===== src/rtl/mblock_pkg.sv =====
// Shared encodings for the memory-block sequencer: selector codes, op classes,
// FSM states and op-byte field positions.
package mblock_pkg;

  localparam int OP_S1_LSB    = 0;
  localparam int OP_S2_LSB    = 2;
  localparam int OP_S3_LSB    = 4;
  localparam int OP_CLASS_LSB = 6;

  typedef enum logic [1:0] {
    SEL_RAM   = 2'b00,
    SEL_BROM  = 2'b01,
    SEL_IO    = 2'b10,
    SEL_CONST = 2'b11
  } sel_t;

  typedef enum logic [1:0] {
    CLASS_THREE_OP = 2'b00,
    CLASS_TWO_OP   = 2'b01,
    CLASS_JUMP     = 2'b10,
    CLASS_HALT     = 2'b11
  } class_t;

  typedef enum logic [2:0] {
    ST_FETCH = 3'd0,
    ST_S1    = 3'd1,
    ST_S2    = 3'd2,
    ST_S3    = 3'd3,
    ST_HALT  = 3'd4
  } state_t;

  function automatic class_t op_class(input logic [7:0] op);
    return class_t'(op[OP_CLASS_LSB +: 2]);
  endfunction

endpackage


===== src/rtl/mblock_op_decode.sv =====
// Combinational op-byte decode: per-stage selectors, write mask, last stage,
// and jump/halt flags.
module mblock_op_decode
  import mblock_pkg::*;
(
  input  logic [7:0] op,
  output sel_t       sel_s1,
  output sel_t       sel_s2,
  output sel_t       sel_s3,
  output logic [3:0] write_mask,
  output logic [1:0] last_stage,
  output logic       is_jump,
  output logic       is_halt
);

  always_comb begin
    sel_s1     = sel_t'(op[OP_S1_LSB +: 2]);
    sel_s2     = sel_t'(op[OP_S2_LSB +: 2]);
    sel_s3     = sel_t'(op[OP_S3_LSB +: 2]);
    write_mask = 4'b0000;
    last_stage = 2'd0;
    is_jump    = 1'b0;
    is_halt    = 1'b0;
    case (op_class(op))
      CLASS_THREE_OP: begin
        write_mask = 4'b1000;
        last_stage = 2'd3;
      end
      CLASS_TWO_OP: begin
        write_mask = 4'b0100;
        last_stage = 2'd2;
      end
      CLASS_JUMP: begin
        last_stage = 2'd1;
        is_jump    = 1'b1;
      end
      default: is_halt = 1'b1;
    endcase
  end

endmodule


===== src/rtl/mblock_sequencer.sv =====
// Per-instruction memory-block access sequencer: fetch, up to three operand
// stages, PC ownership, jump and halt.
module mblock_sequencer
  import mblock_pkg::*;
#(
  parameter logic [15:0] RESET_PC    = 16'h0000,
  parameter int          INSTR_BYTES = 4
) (
  input  logic        clk,
  input  logic        reset,
  input  logic        execute_from_brom,
  input  logic [7:0]  mem_rdata,
  input  logic        mem_ready,
  input  logic [15:0] jump_target,
  output logic        mem_req,
  output logic [1:0]  is_stage,
  output logic [1:0]  mblock_selector,
  output logic [3:0]  is_write,
  output logic [15:0] pc,
  output logic [7:0]  op_q,
  output logic        instr_done,
  output logic        halted,
  output logic        bad_op,
  output logic [2:0]  fsm_state
);

  // Handshake: an access is live while mem_req=1; it completes in the cycle
  // where mem_req & mem_ready, and all access outputs hold until then.

  localparam logic [15:0] INSTR_STEP = 16'(INSTR_BYTES);

  state_t     state, state_next;
  logic [7:0] decode_op;
  sel_t       sel_s1, sel_s2, sel_s3;
  logic [3:0] write_mask;
  logic [1:0] last_stage;
  logic       is_jump, is_halt;
  logic [1:0] stage_idx;
  sel_t       stage_sel;
  logic       stage_end;
  logic       const_write;

  // During FETCH the op is not latched yet, so decode the incoming byte.
  assign decode_op = (state == ST_FETCH) ? mem_rdata : op_q;
  assign fsm_state = state;

  mblock_op_decode u_decode (
    .op         (decode_op),
    .sel_s1     (sel_s1),
    .sel_s2     (sel_s2),
    .sel_s3     (sel_s3),
    .write_mask (write_mask),
    .last_stage (last_stage),
    .is_jump    (is_jump),
    .is_halt    (is_halt)
  );

  always_comb begin
    state_next      = state;
    mem_req         = 1'b0;
    is_stage        = 2'd0;
    mblock_selector = SEL_RAM;
    is_write        = 4'b0000;
    instr_done      = 1'b0;
    halted          = 1'b0;
    stage_idx       = 2'd0;
    stage_sel       = SEL_CONST;
    stage_end       = 1'b0;
    const_write     = 1'b0;
    case (state)
      ST_FETCH: begin
        mem_req         = 1'b1;
        mblock_selector = execute_from_brom ? SEL_BROM : SEL_RAM;
        if (mem_ready) state_next = is_halt ? ST_HALT : ST_S1;
      end
      ST_S1, ST_S2, ST_S3: begin
        case (state)
          ST_S1:   begin stage_idx = 2'd1; stage_sel = sel_s1; end
          ST_S2:   begin stage_idx = 2'd2; stage_sel = sel_s2; end
          default: begin stage_idx = 2'd3; stage_sel = sel_s3; end
        endcase
        is_stage        = stage_idx;
        mblock_selector = stage_sel;
        mem_req         = (stage_sel != SEL_CONST);
        // A write to the const selector is suppressed and flagged instead.
        if (write_mask[stage_idx]) begin
          if (stage_sel == SEL_CONST) const_write = 1'b1;
          else                        is_write    = 4'b0001 << stage_idx;
        end
        stage_end = (stage_sel == SEL_CONST) || mem_ready;
        if (stage_end) begin
          if (stage_idx == last_stage) begin
            instr_done = 1'b1;
            state_next = ST_FETCH;
          end else begin
            case (state)
              ST_S1:   state_next = ST_S2;
              default: state_next = ST_S3;
            endcase
          end
        end
      end
      ST_HALT: halted = 1'b1;
      default: state_next = ST_FETCH;
    endcase
    if (reset) begin
      mem_req         = 1'b0;
      is_stage        = 2'd0;
      mblock_selector = SEL_RAM;
      is_write        = 4'b0000;
      instr_done      = 1'b0;
      halted          = 1'b0;
      const_write     = 1'b0;
    end
  end

  always_ff @(posedge clk) begin
    if (reset) begin
      state  <= ST_FETCH;
      pc     <= RESET_PC;
      op_q   <= 8'h00;
      bad_op <= 1'b0;
    end else begin
      state <= state_next;
      if (state == ST_FETCH && mem_ready) op_q <= mem_rdata;
      if (const_write) bad_op <= 1'b1;
      if (instr_done) pc <= is_jump ? jump_target : pc + INSTR_STEP;
    end
  end

endmodule


===== config.mk =====
export PLATFORM = ihp-sg13g2
export DESIGN_NAME = mblock_sequencer
export DESIGN_NICKNAME = d
export VERILOG_FILES = /design/src/rtl/mblock_pkg.sv /design/src/rtl/mblock_op_decode.sv /design/src/rtl/mblock_sequencer.sv
export SDC_FILE = /design/constraint.sdc
export NUM_CORES = 1
export LEC_CHECK = 0
export BUFFER_PORTS_ARGS = -buffer_cell sg13g2_buf_2
export CAP_MARGIN = 5
export CORE_UTILIZATION = 51
export CTS_CLUSTER_SIZE = 8
export DETAILED_ROUTE_END_ITERATION = 12
export PLACE_DENSITY_LB_ADDON = 0.08
export SETUP_SLACK_MARGIN = 0.02
export SLEW_MARGIN = 20
export SYNTH_ARGS = -nofsm -noshare
export SYNTH_HDL_FRONTEND = slang
export SYNTH_SLANG_ARGS = --single-unit

===== constraint.sdc =====
create_clock -name clk -period 3.6 [get_ports clk]
set_clock_uncertainty 0.2 [all_clocks]
set_input_delay 0.18 -clock clk [delete_from_list [all_inputs] [get_ports clk]]
set_output_delay 0.18 -clock clk [all_outputs]
set_load 0.02 [all_outputs]

# Yosys cells after proc, flatten, opt, wreduce, memory -nomap -nowiden
# Cells that the tools add are included.
totals:
  register_bits: 28
  inputBits: 28
  elab_cells: 64
op_classes:
  addsub: 1
  order_cmp: 1
  n_eq_ne: 11
  shift: 1
  n_mux: 38
  bitwise: 1
  reduce_logical: 7
ops:
  columns: ["op", "n"]
  rows:
  - ["$add 16x3->16 const B", 1]
  - ["$mux 16", 1]
  - ["$mux 4", 4]
  - ["$mux 1", 15]
  - ["$mux 2", 6]
  - ["$pmux 2 s2", 3]
  - ["$mux 3", 3]
  - ["$pmux 3 s3", 1]
  - ["$mux 8", 1]
  - ["$pmux 4 s2", 1]
  - ["$eq 3x2->1 const B", 2]
  - ["$ne 2x2->1 const B", 3]
  - ["$pmux 2 s3", 1]
  - ["$reduce_or 3->1", 2]
  - ["$eq 2x2->1 const B", 2]
  - ["$shl 1x2->4 const A", 1]
  - ["$eq 3x1->1 const B", 1]
  - ["$eq 3x3->1 const B", 1]
  - ["$logic_not 3->1", 1]
  - ["$lt 2x3->1 const B", 1]
  - ["$reduce_and 3->1", 1]
  - ["$bmux 1 s2", 1]
  - ["$eq 2x1->1 const B", 1]
  - ["$eq 2x2->1", 1]
  - ["other kinds (5)", 5]

# Longest topological paths before layout
# Gate-level depths: netlist of run 1.
depth:
  ltp_word: 9
  depth_mapped: 11
  ltp_nobuf: 7

# Modules after synthesis
# A second synthesis of run 1 with hierarchy kept.
hier_totals:
  hier_cells: 279
  area_unflattened_um2: 3733.8
by_module_without_submodules:
  columns: ["module", "n_inst", "cells_each", "area_per_inst_um2"]
  rows:
  - ["mblock_sequencer", 1, 264, 3623.2]
  - ["mblock_op_decode", 1, 15, 110.7]

# Worst setup path after synthesis of run 1
# No wires, ideal clock.
synth_path:
  kind: "reg-to-reg"
  start: "register state[0], in the netlist fsm_state[0]"
  end: "register pc[5]"
  setup_time_ps: 126
  arrival_time_ps: 1223
  t_required_ps: 3274
  path_slack_ps: 2051
  path_stages_with_launch: 11
  n_path_buf: 4
  period_less_slack_ps: 1549
  cell_sequence: "dfrbpq_1 -> buf_8 -> nor3_2 -> buf_2 -> mux2_1 -> buf_2 -> buf_2 -> nor3_1 -> a21oi_1 -> nand2b_1 -> a21oi_1"
synth_between:
  elab_chain_cells: 9
synth_lines:
  columns: ["element", "line_no", "source"]
  rows:
  - ["from (decl)", "mblock_sequencer.sv:32", "state_t state, state_next;"]
  - ["from (signal assigned)", "mblock_sequencer.sv:124", "state <= state_next;"]
  - ["$logic_not 3->1", "mblock_sequencer.sv:44", "assign decode_op = (state == ST_FETCH) ? mem_rdata : op_q;"]
  - ["$mux 8", "mblock_sequencer.sv:44", null]
  - ["$eq 2x2->1 (tied with other cells)", "mblock_op_decode.sv:24", "case (op_class(op))"]
  - ["$pmux 2 s3 / $mux 2 (equally long branches)", "mblock_op_decode.sv:24, mblock_sequencer.sv:70", null]
  - ["$eq 2x2->1, on equally long branches", "mblock_sequencer.sv:92, mblock_sequencer.sv:90", null]
  - ["$mux 1 / $logic_or 1x1->1 (equally long branches)", "mblock_sequencer.sv:92, mblock_sequencer.sv:90", null]
  - ["$mux 1", "mblock_sequencer.sv:91", "if (stage_end) begin"]
  - ["$mux 1", "mblock_sequencer.sv:70", "case (state)"]
  - ["$mux 1", "mblock_sequencer.sv:106", "if (reset) begin"]
  - ["to (signal assigned)", "mblock_sequencer.sv:127", "if (instr_done) pc <= is_jump ? jump_target : pc + INSTR_STEP;"]
  - ["to (decl)", "mblock_sequencer.sv:19", "output logic [15:0] pc,"]
# Several ways; a longest one is shown, not always the timed one. The select of a mux whose other input is x is not followed.
# A chain may end at the register's enable or synchronous reset.

# Worst setup path after layout of run 1
layout_path:
  start: "register state[0], in the netlist fsm_state[0]"
  end: "register pc[9]"
# The elaborated chain is that of the path after synthesis.

==> results of run 1 <==
==> flip-flops by register name, summed over array words and instances, names as in the netlist <==
| name | count |
|---|---|
| fsm_state | 3 |
| pc | 16 |
| bad_op | 1 |
| op_q | 8 |
==> power breakdown <==
| part | internal (mW) | total (mW) | switching [mW] |
|---|---|---|---|
| clock network | 0.0514 | 0.113 | 0.0619 |
| logic | 0.0452 | 0.102 | 0.0564 |
| registers | 0.430 | 0.436 | 0.00624 |
| total | 0.526 | 0.651 | 0.125 |
==> cells in the mapped netlist, types with 3 or more instances <==
| cell | n | area share [%] |
|---|---|---|
| a21oi_1 | 33 | 8.6 |
| dfrbpq_1 | 28 | 40 |
| nor2b_1 | 24 | 6.3 |
| o21ai_1 | 19 | 5.0 |
| nand2_1 | 15 | 3.1 |
| nor2_1 | 14 | 2.9 |
| nor3_1 | 14 | 3.7 |
| nand3_1 | 13 | 3.4 |
| nand2b_1 | 12 | 3.1 |
| a22oi_1 | 11 | 3.4 |
| inv_1 | 10 | 1.6 |
| buf_1 | 7 | 1.5 |
| buf_2 | 6 | 1.6 |
| mux2_1 | 5 | 2.6 |
| buf_4 | 4 | 1.7 |
| nand4_1 | 4 | 1.3 |
| a221oi_1 | 3 | 1.3 |
| and2_1 | 3 | 0.78 |
| and3_1 | 3 | 1.1 |
==> cell families (layout without fill, tap and decap cells) <==
| group | Yosys count | after routing | share of synthesized area [%] |
|---|---|---|---|
| AOI/OAI and AO/OA | 68 | 68 | 19.0 |
| buffers and inverters | 30 | 107 | 7.85 |
| other | 2 | 30 | 0.418 |
| and+or+nand+nor | 114 | 114 | 30.1 |
| xor gates and xnor gates | 1 | 1 | 0.418 |
| DFF | 28 | 28 | 39.5 |
| muxes | 5 | 5 | 2.62 |
==> per-layer routing <==
layer	part of all wire (%)	GRT usage (%)	wire length [µm]
Metal2	54	19.8	4080
Metal3	43	11.5	3210
Metal4	2.8	0.207	212
Metal5	0	0	0
==> layout make-up <==
cell class,count,area share (%)
Timing Repair Buffer,91,19.5
Multi-Input combinational cell,188,41.2
Clock buffer,5,1.65
Sequential cell,28,31.2
Tie cell,30,4.96
Inverter,11,1.40
==> worst paths after layout <==
check,from,end,slack [ns],cells past startpoint
worst max-delay path,fsm_state[0]$_SDFFE_PP0P_,pc[9]$_SDFFE_PP0P_,1.51,9
worst min-delay path,jump_target[12],pc[12]$_SDFFE_PP0P_,0.01,3
worst max register to register,fsm_state[0]$_SDFFE_PP0P_,pc[9]$_SDFFE_PP0P_,1.51,9
worst min register to register,bad_op$_SDFFE_PP0P_,bad_op$_SDFFE_PP0P_,0.09,2
==> worst reg2reg max path: stages (launching register included) <==
cell	delay, ns
dfrbpq_1	0.24
buf_1	0.19
nor2b_2	0.19
a221oi_1	0.10
a22oi_1	0.19
nand3b_1	0.29
buf_1	0.21
buf_1	0.17
o21ai_1	0.12
o21ai_1	0.08
==> stage by stage <==
step / cell area, µm² / std cells / hold WS [ns] / power [mW] / util (%)
6_report: 4390 / 353 / 0.0101 / 0.651 / 67.4
2_1_floorplan: 3670 / 276 / 0.0893 / 0.508 / -
5_1_grt: 4390 / 353 / 0.00549 / 0.678 / 67.4
3_5_place_dp: 4170 / 339 / 0.0857 / 0.537 / 64.0
3_3_place_gp: 4170 / 339 / 0.0827 / 0.535 / 64.0
4_1_cts: 4390 / 353 / 0.00139 / 0.655 / 67.4
==> timing repair <==
| item | CTS | global route |
|---|---|---|
| gates resized for setup | 0 | 0 |
| setup buffers | 0 | 0 |
| hold buffers | 9 | 0 |
| hold endpoints to repair | 9 | 0 |
==> results.yml, run 1 <==
status:
  status: "finished clean"
timing:
  setup_tns_ns: 0
  hold_violations: 0
  drv_fanout: 0
  slew_headroom_pct: 89.7
  finalMaxSlewViolations: 0
  postLayoutSetupSlackWorst_ns: 1.51
  setup_violations: 0
  fmax_mhz: 479
  fin_crit_ns: 2.09
  finalCritPeriodShare_pct: 58.0
  worstMarginPinSlew_ns: 0.258
  grt_setup_unrepaired: "false"
detailed_routing:
  drt_pass1_iterations: 4
  vias: 1976
  drt_drc_violations_left: 0
  wire_per_inst_um: 21.3
  wl_um: 7500
  via_per_inst: 5.60
  first_iter_violations: 95
  ant_nets: 0
floorplan:
  start_util_pct: 53.2
  core_area_um2: 6520
  pin_count: 67
  rows: 21
  fp.dieW_um: 117
  taps: 0
  dieArea_um2: 13800
  die_y_um: 117
placed_design:
  pre_cts_ws_ns: 1.55
  gp_congestion: 0.504
  io_buffers: 64
  hpwl_um: 6030
global_routing:
  grt_max_degree: 9
  grt_pass1_vias: 2006
  antenna_found_initial: 0
  grt_pass1_wl_um: 12100
  overflow: 0
  grtUsageTotal_pct: 7.61
finish:
  layout_commonest_cell: "buf_2"
  finalNetCount: 383
  regArea_um2: 1370
  fill_cells: 351
  drive_above_1_share_pct: 21.5
  layout_common_cells: "buf_2 (64), a21oi_1 (33), dfrbpq_1 (28), tiehi (28), nor2b_1 (24)"
  multiInputGateArea_um2: 1810
  insertedDiodeCount: 0
  area_growth_pct: 26.6
worst_setup_path:
  crit_path_max_incr_delay_ns: 0.29
  cp_num_buf_inv: 3
  path_class: "reg -> reg"
  worstSetupStartpointType: "flip-flop"
  crit_chain: "buf_1 > nor2b_2 > a221oi_1 > a22oi_1 > nand3b_1 > buf_1 > buf_1 > o21ai_1 > o21ai_1"
  cp_top_family: "buffers and inverters"
  arrival_ns: 1.96
  critPathMostFrequentCell: "buf_1"
  cp_max_fo: 8
  slowest_stage: "nand3b_1"
  endpoint_kind: "flip-flop"
  required_ns: 3.47
flow_run:
  drv_cap: 0
clock_network:
  clkSinkCount: 28
  worstSkewPairLatency_ns: 0.19
  htree_levels: 2
  clk_pin_slew_ns: 0.05
  cts-root-buf: "buf_4"
  cts_made_buffers: 5
  cts_tree: "done"
  cts.path.max_buffers: 2
logic_synthesis:
  synthCells: 248
  synth_cell_types: 33
  syn_avg_cell_area_um2: 14.0
  synth-seq-area-share_pct: 39.5
  synthFlopType: "dfrbpq_1"
  synth_seq_cells: 28
  ys.warnings.count: 1
  netlist_area_um2: 3470
power:
  ir_drop_mv: 1.04
  power.density_nw_per_um2: 148
  p_leak_nw: 154
min_path:
  hp-class: "in -> reg"
Note: power is estimated with default switching activity, not from simulation.
==> run 2, diff against run 1 <==
--- a/config.mk
+++ b/config.mk
@@ -7,7 +7,7 @@
 export LEC_CHECK = 0
 export BUFFER_PORTS_ARGS = -buffer_cell sg13g2_buf_2
 export CAP_MARGIN = 5
-export CORE_UTILIZATION = 51
+export CORE_UTILIZATION = 48
 export CTS_CLUSTER_SIZE = 8
 export DETAILED_ROUTE_END_ITERATION = 12
 export PLACE_DENSITY_LB_ADDON = 0.08
==> constraint.sdc (replaced) <==
create_clock -name clk -period 1.85 [get_ports clk]
set_clock_uncertainty 0.2 [all_clocks]
set_input_delay 0.0925 -clock clk [delete_from_list [all_inputs] [get_ports clk]]
set_output_delay 0.0925 -clock clk [all_outputs]
set_load 0.02 [all_outputs]
==> results.yml, run 2 (synthesized netlist as in run 1, its figures left out) <==
status:
  status: "finished clean"
floorplan:
  start_util_pct: 49.4
  rows: 22
  fp.dieW_um: 120
  taps: 0
  dieArea_um2: 14400
  pin_count: 67
  core_area_um2: 7030
  die_y_um: 120
finish:
  insertedDiodeCount: 0
  drive_above_1_share_pct: 21.5
  layout_commonest_cell: "buf_2"
  finalNetCount: 412
  design_area_um2: 4780
  layout_common_cells: "buf_2 (67), a21oi_1 (33), tiehi (28), dlygate4sd3_1 (27)"
  regMostFlops: "pc"
  area_growth_pct: 37.7
  final_util_pct: 68.0
  largest_reg_flops: 16
timing:
  fin_crit_ns: 1.69
  finalCritPeriodShare_pct: 91.2
  drv_fanout: 0
  grt_setup_unrepaired: "false"
  finalMaxSlewViolations: 0
  postLayoutSetupSlackWorst_ns: 0.162
  setup_violations: 0
  worstMarginPinSlew_ns: 0.219
  slew_headroom_pct: 91.3
  worst_hold_slack_ns: 0.0944
  fmax_mhz: 593
  hold_violations: 0
  setup_tns_ns: 0
placed_design:
  hpwl_um: 6370
  gp_congestion: 0.505
  io_buffers: 64
  dpl_cell_area_um2: 4240
  pre_cts_ws_ns: 0.180
clock_network:
  cts.path.max_buffers: 2
  clkSinkCount: 28
  clk_pin_slew_ns: 0.05
  cts_made_buffers: 5
  htree_levels: 2
  worstSkewPairLatency_ns: 0.19
  cts_tree: "done"
  cts-root-buf: "buf_4"
worst_setup_path:
  r2r-start: "fsm_state[0]$_SDFFE_PP0P_"
  r2r_end: "pc[8]$_SDFFE_PP0P_"
  required_ns: 1.56
  ff2ff_path_depth: 9
  path_class: "reg -> out"
  cp_max_fo: 6
  r2r_slack_ns: 0.21
  worstSetupStartpointType: "flip-flop"
  arrival_ns: 1.40
  endpoint_kind: "primary output"
min_path:
  min-delay-start: "bad_op$_SDFFE_PP0P_"
  hold_path_end: "bad_op$_SDFFE_PP0P_"
  holdPathStages: 2
  hp-class: "reg -> reg"
detailed_routing:
  wl_metal3_um: 3350
  wl_metal2_um: 4650
  via_per_inst: 5.54
  drt_drc_violations_left: 0
  first_iter_violations: 70
  wire_per_inst_um: 21.4
  ant_nets: 0
  wl_um: 8170
  wl_metal4_um: 165
  drt_pass1_iterations: 4
  vias: 2118
global_routing:
  grtUsageTotal_pct: 8.08
  grt_pass1_vias: 2174
  overflow: 0
  antenna_found_initial: 0
  grt_pass1_wl_um: 13100
  grt_max_degree: 9
power:
  ir_drop_mv: 2.77
  power.density_nw_per_um2: 274
  p_leak_nw: 169
flow_run:
  drv_cap: 0
==> run 2: changes by cell type in the layout (fill, tap and decap cells not counted), sizes merged <==
cell and change:
buf +11, dlygate4sd3 +18
==> run 2: per-stage QoR <==
step / cells / power (mW)
finish: 382 / 1.31
global route: 382 / 1.36
CTS: 380 / 1.31
detailed placement: 348 / 1.05
global placement: 348 / 1.05
floorplan: 276 / 0.988
==> run 2: worst max path at each step <==
stage,startpoint,end,depth (start not counted)
2_1_floorplan,fsm_state[0]$_SDFFE_PP0P_,pc[5]$_SDFFE_PP0P_,10
6_report,fsm_state[0]$_SDFFE_PP0P_,instr_done,8
3_3_place_gp,fsm_state[0]$_SDFFE_PP0P_,pc[6]$_SDFFE_PP0P_,9
3_5_place_dp,fsm_state[0]$_SDFFE_PP0P_,pc[7]$_SDFFE_PP0P_,9
5_1_grt,fsm_state[1]$_SDFFE_PP0P_,instr_done,8
4_1_cts,fsm_state[0]$_SDFFE_PP0P_,instr_done,8
==> run 2: layout make-up <==
| type | count | area (µm²) |
|---|---|---|
| sequential | 28 | 1380 |
| multi-input combinational | 188 | 1810 |
| timing repair buffer | 120 | 1240 |
| fill | 368 | 2250 |
| tie | 30 | 218 |
| clock buffer | 5 | 72.6 |
| inverter | 11 | 61.7 |
==> run 2: repair_timing <==
action | 4_1_cts | 5_1_grt
setup buffers | 0 | 2
hold buffers | 27 | 0
setup endpoints to repair | 0 | 5
hold endpoints to repair | 27 | 0
gates resized for setup | 0 | 4
==> run 2: routing by layer <==
| metal | vias up | share of wire [%] | global-route usage [%] |
|---|---|---|---|
| Metal1 | 1120 | - | - |
| Metal2 | 966 | 57 | 21.9 |
| Metal3 | 32 | 41 | 11.7 |
| Metal4 | 0 | 2.0 | 0 |
| Metal5 | - | 0 | 0 |
==> run 2: worst max-delay path, cell delays in order, from the launching register on <==
cell,delay [ns]
dfrbpq_2,0.22
buf_2,0.10
a21o_1,0.12
a22oi_1,0.10
a22oi_1,0.15
nand3b_1,0.15
inv_2,0.10
buf_1,0.13
buf_2,0.12
==> run 2: where the power goes <==
part / internal, mW / total [mW] / switching [mW]
Clock: 0.100 / 0.227 / 0.126
Sequential: 0.836 / 0.847 / 0.0109
Combinational: 0.115 / 0.232 / 0.118
Total: 1.05 / 1.31 / 0.255
==> run 3, diff against run 2 <==
--- a/config.mk
+++ b/config.mk
@@ -7,7 +7,8 @@
 export LEC_CHECK = 0
 export BUFFER_PORTS_ARGS = -buffer_cell sg13g2_buf_2
 export CAP_MARGIN = 5
-export CORE_UTILIZATION = 48
+export CORE_UTILIZATION = 49
+export CTS_BUF_LIST = sg13g2_buf_2 sg13g2_buf_4 sg13g2_buf_8
 export CTS_CLUSTER_SIZE = 8
 export DETAILED_ROUTE_END_ITERATION = 12
 export PLACE_DENSITY_LB_ADDON = 0.08
==> results.yml, run 3 (synthesized netlist as in run 1, its figures left out) <==
timing:
  setup_tns_ns: 0
  setup_violations: 0
  hold_violations: 0
  fin_crit_ns: 1.71
  fmax_mhz: 585
  finalCritPeriodShare_pct: 92.5
  drv_fanout: 0
  slew_headroom_pct: 90.6
  grt_setup_unrepaired: "false"
  finalMaxSlewViolations: 0
  worstMarginPinSlew_ns: 0.235
worst_setup_path:
  required_ns: 1.73
  cp_max_fo: 8
  arrival_ns: 1.59
  path_class: "in -> reg"
  endpoint_kind: "flip-flop"
  worstSetupStartpointType: "input port"
floorplan:
  start_util_pct: 52.3
  fp.dieW_um: 119
  pin_count: 67
  taps: 0
  die_y_um: 119
  dieArea_um2: 14200
  rows: 21
  core_area_um2: 6630
global_routing:
  antenna_found_initial: 0
  grt_pass1_wl_um: 12600
  use_metal4_pct: 0
  grt_max_degree: 9
  grt_pass1_vias: 2077
  gr-max-usage-layer: "Metal2"
  overflow: 0
  metal3_usage_pct: 11.7
  grtUsageTotal_pct: 7.70
  grtUsagemetal2_pct: 20.1
power:
  ir_drop_mv: 4.38
  p_leak_nw: 143
  power.density_nw_per_um2: 271
clock_network:
  cts.path.max_buffers: 2
  clk_pin_slew_ns: 0.05
  cts_tree: "done"
  cts_made_buffers: 5
  cts-root-buf: "buf_4"
  htree_levels: 2
  worstSkewPairLatency_ns: 0.19
  clkSinkCount: 28
detailed_routing:
  drt_pass1_iterations: 4
  wl_um: 7860
  ant_nets: 0
  vias: 2050
  via_per_inst: 5.39
  wire_per_inst_um: 20.7
  first_iter_violations: 97
  drt_drc_violations_left: 0
finish:
  regArea_um2: 1380
  regMostFlops: "pc"
  layout_commonest_cell: "buf_2"
  area_growth_pct: 37.6
  final_util_pct: 72.0
  finalNetCount: 410
  largest_reg_flops: 16
  multiInputGateArea_um2: 1810
  drive_above_1_share_pct: 21.6
  insertedDiodeCount: 0
  layout_common_cells: "buf_2 (67), a21oi_1 (33), tiehi (28), dlygate4sd3_1 (28), dfrbpq_1 (25)"
  fill_cells: 335
flow_run:
  drv_cap: 0
min_path:
  hp-class: "reg -> reg"
placed_design:
  gp_congestion: 0.508
  io_buffers: 64
  hpwl_um: 6100
status:
  status: "finished clean"
==> run 3: cell count changes in the layout (fill, tap and decap cells not counted), sizes merged <==
cell and delta:
dlygate4sd3 +1, buf -3
==> run 3: stage by stage <==
stage	cells	power, mW	hold WS, ns	worst slack (ns)	cell area (µm²)
after floorplan	276	0.988	0.00182	0.301	3670
after global placement	346	1.04	0.0679	0.219	4230
after detailed placement	346	1.05	0.0721	0.130	4230
after CTS	379	1.30	0.102	0.0365	4760
after global routing	380	1.35	0.112	0.0204	4770
final	380	1.30	0.0990	0.139	4770
==> run 3: path summary, 6_finish.rpt <==
kind / cells past startpoint / start / to / slack, ns
min: 2 / bad_op$_SDFFE_PP0P_ / bad_op$_SDFFE_PP0P_ / 0.1
max: 11 / mem_rdata[7] / pc[10]$_SDFFE_PP0P_ / 0.14
min reg2reg: 2 / bad_op$_SDFFE_PP0P_ / bad_op$_SDFFE_PP0P_ / 0.1
max reg2reg: 10 / fsm_state[1]$_SDFFE_PP0P_ / pc[10]$_SDFFE_PP0P_ / 0.20
==> run 3: cell type report <==
class / instances / area share [%]
Sequential cell: 28 / 28.9
Multi-Input combinational cell: 188 / 37.9
Inverter: 11 / 1.29
Timing Repair Buffer: 118 / 25.8
Tie cell: 30 / 4.56
Clock buffer: 5 / 1.52
==> run 3: repair_timing <==
action	4_1_cts	5_1_grt
endpoints found under the setup margin	0	6
hold buffers	28	0
setup buffers	0	1
hold endpoints to repair	25	0
resized for setup	0	5
==> run 3: metal layers <==
layer | wire, µm | up-vias | part of all wire [%]
Metal1 | - | 1117 | -
Metal2 | 4280 | 902 | 54
Metal3 | 3450 | 31 | 44
Metal4 | 134 | 0 | 1.7
Metal5 | 0 | - | 0
==> run 3: where the power goes <==
group          internal (mW)  total, mW  switching, mW
Combinational          0.112      0.226          0.114
Sequential             0.837      0.850         0.0124
Clock                  0.100      0.219          0.119
Total                   1.05       1.30          0.246
==> run 3: critical path, cell delays in order <==
cell and delay, ns:
dlygate4sd3_1 0.36, buf_2 0.09, nor2b_1 0.07, o21ai_1 0.09, nand4_1 0.18, nand3b_1 0.18
buf_1 0.10, buf_2 0.12, buf_1 0.12, o21ai_1 0.11, a21oi_1 0.07
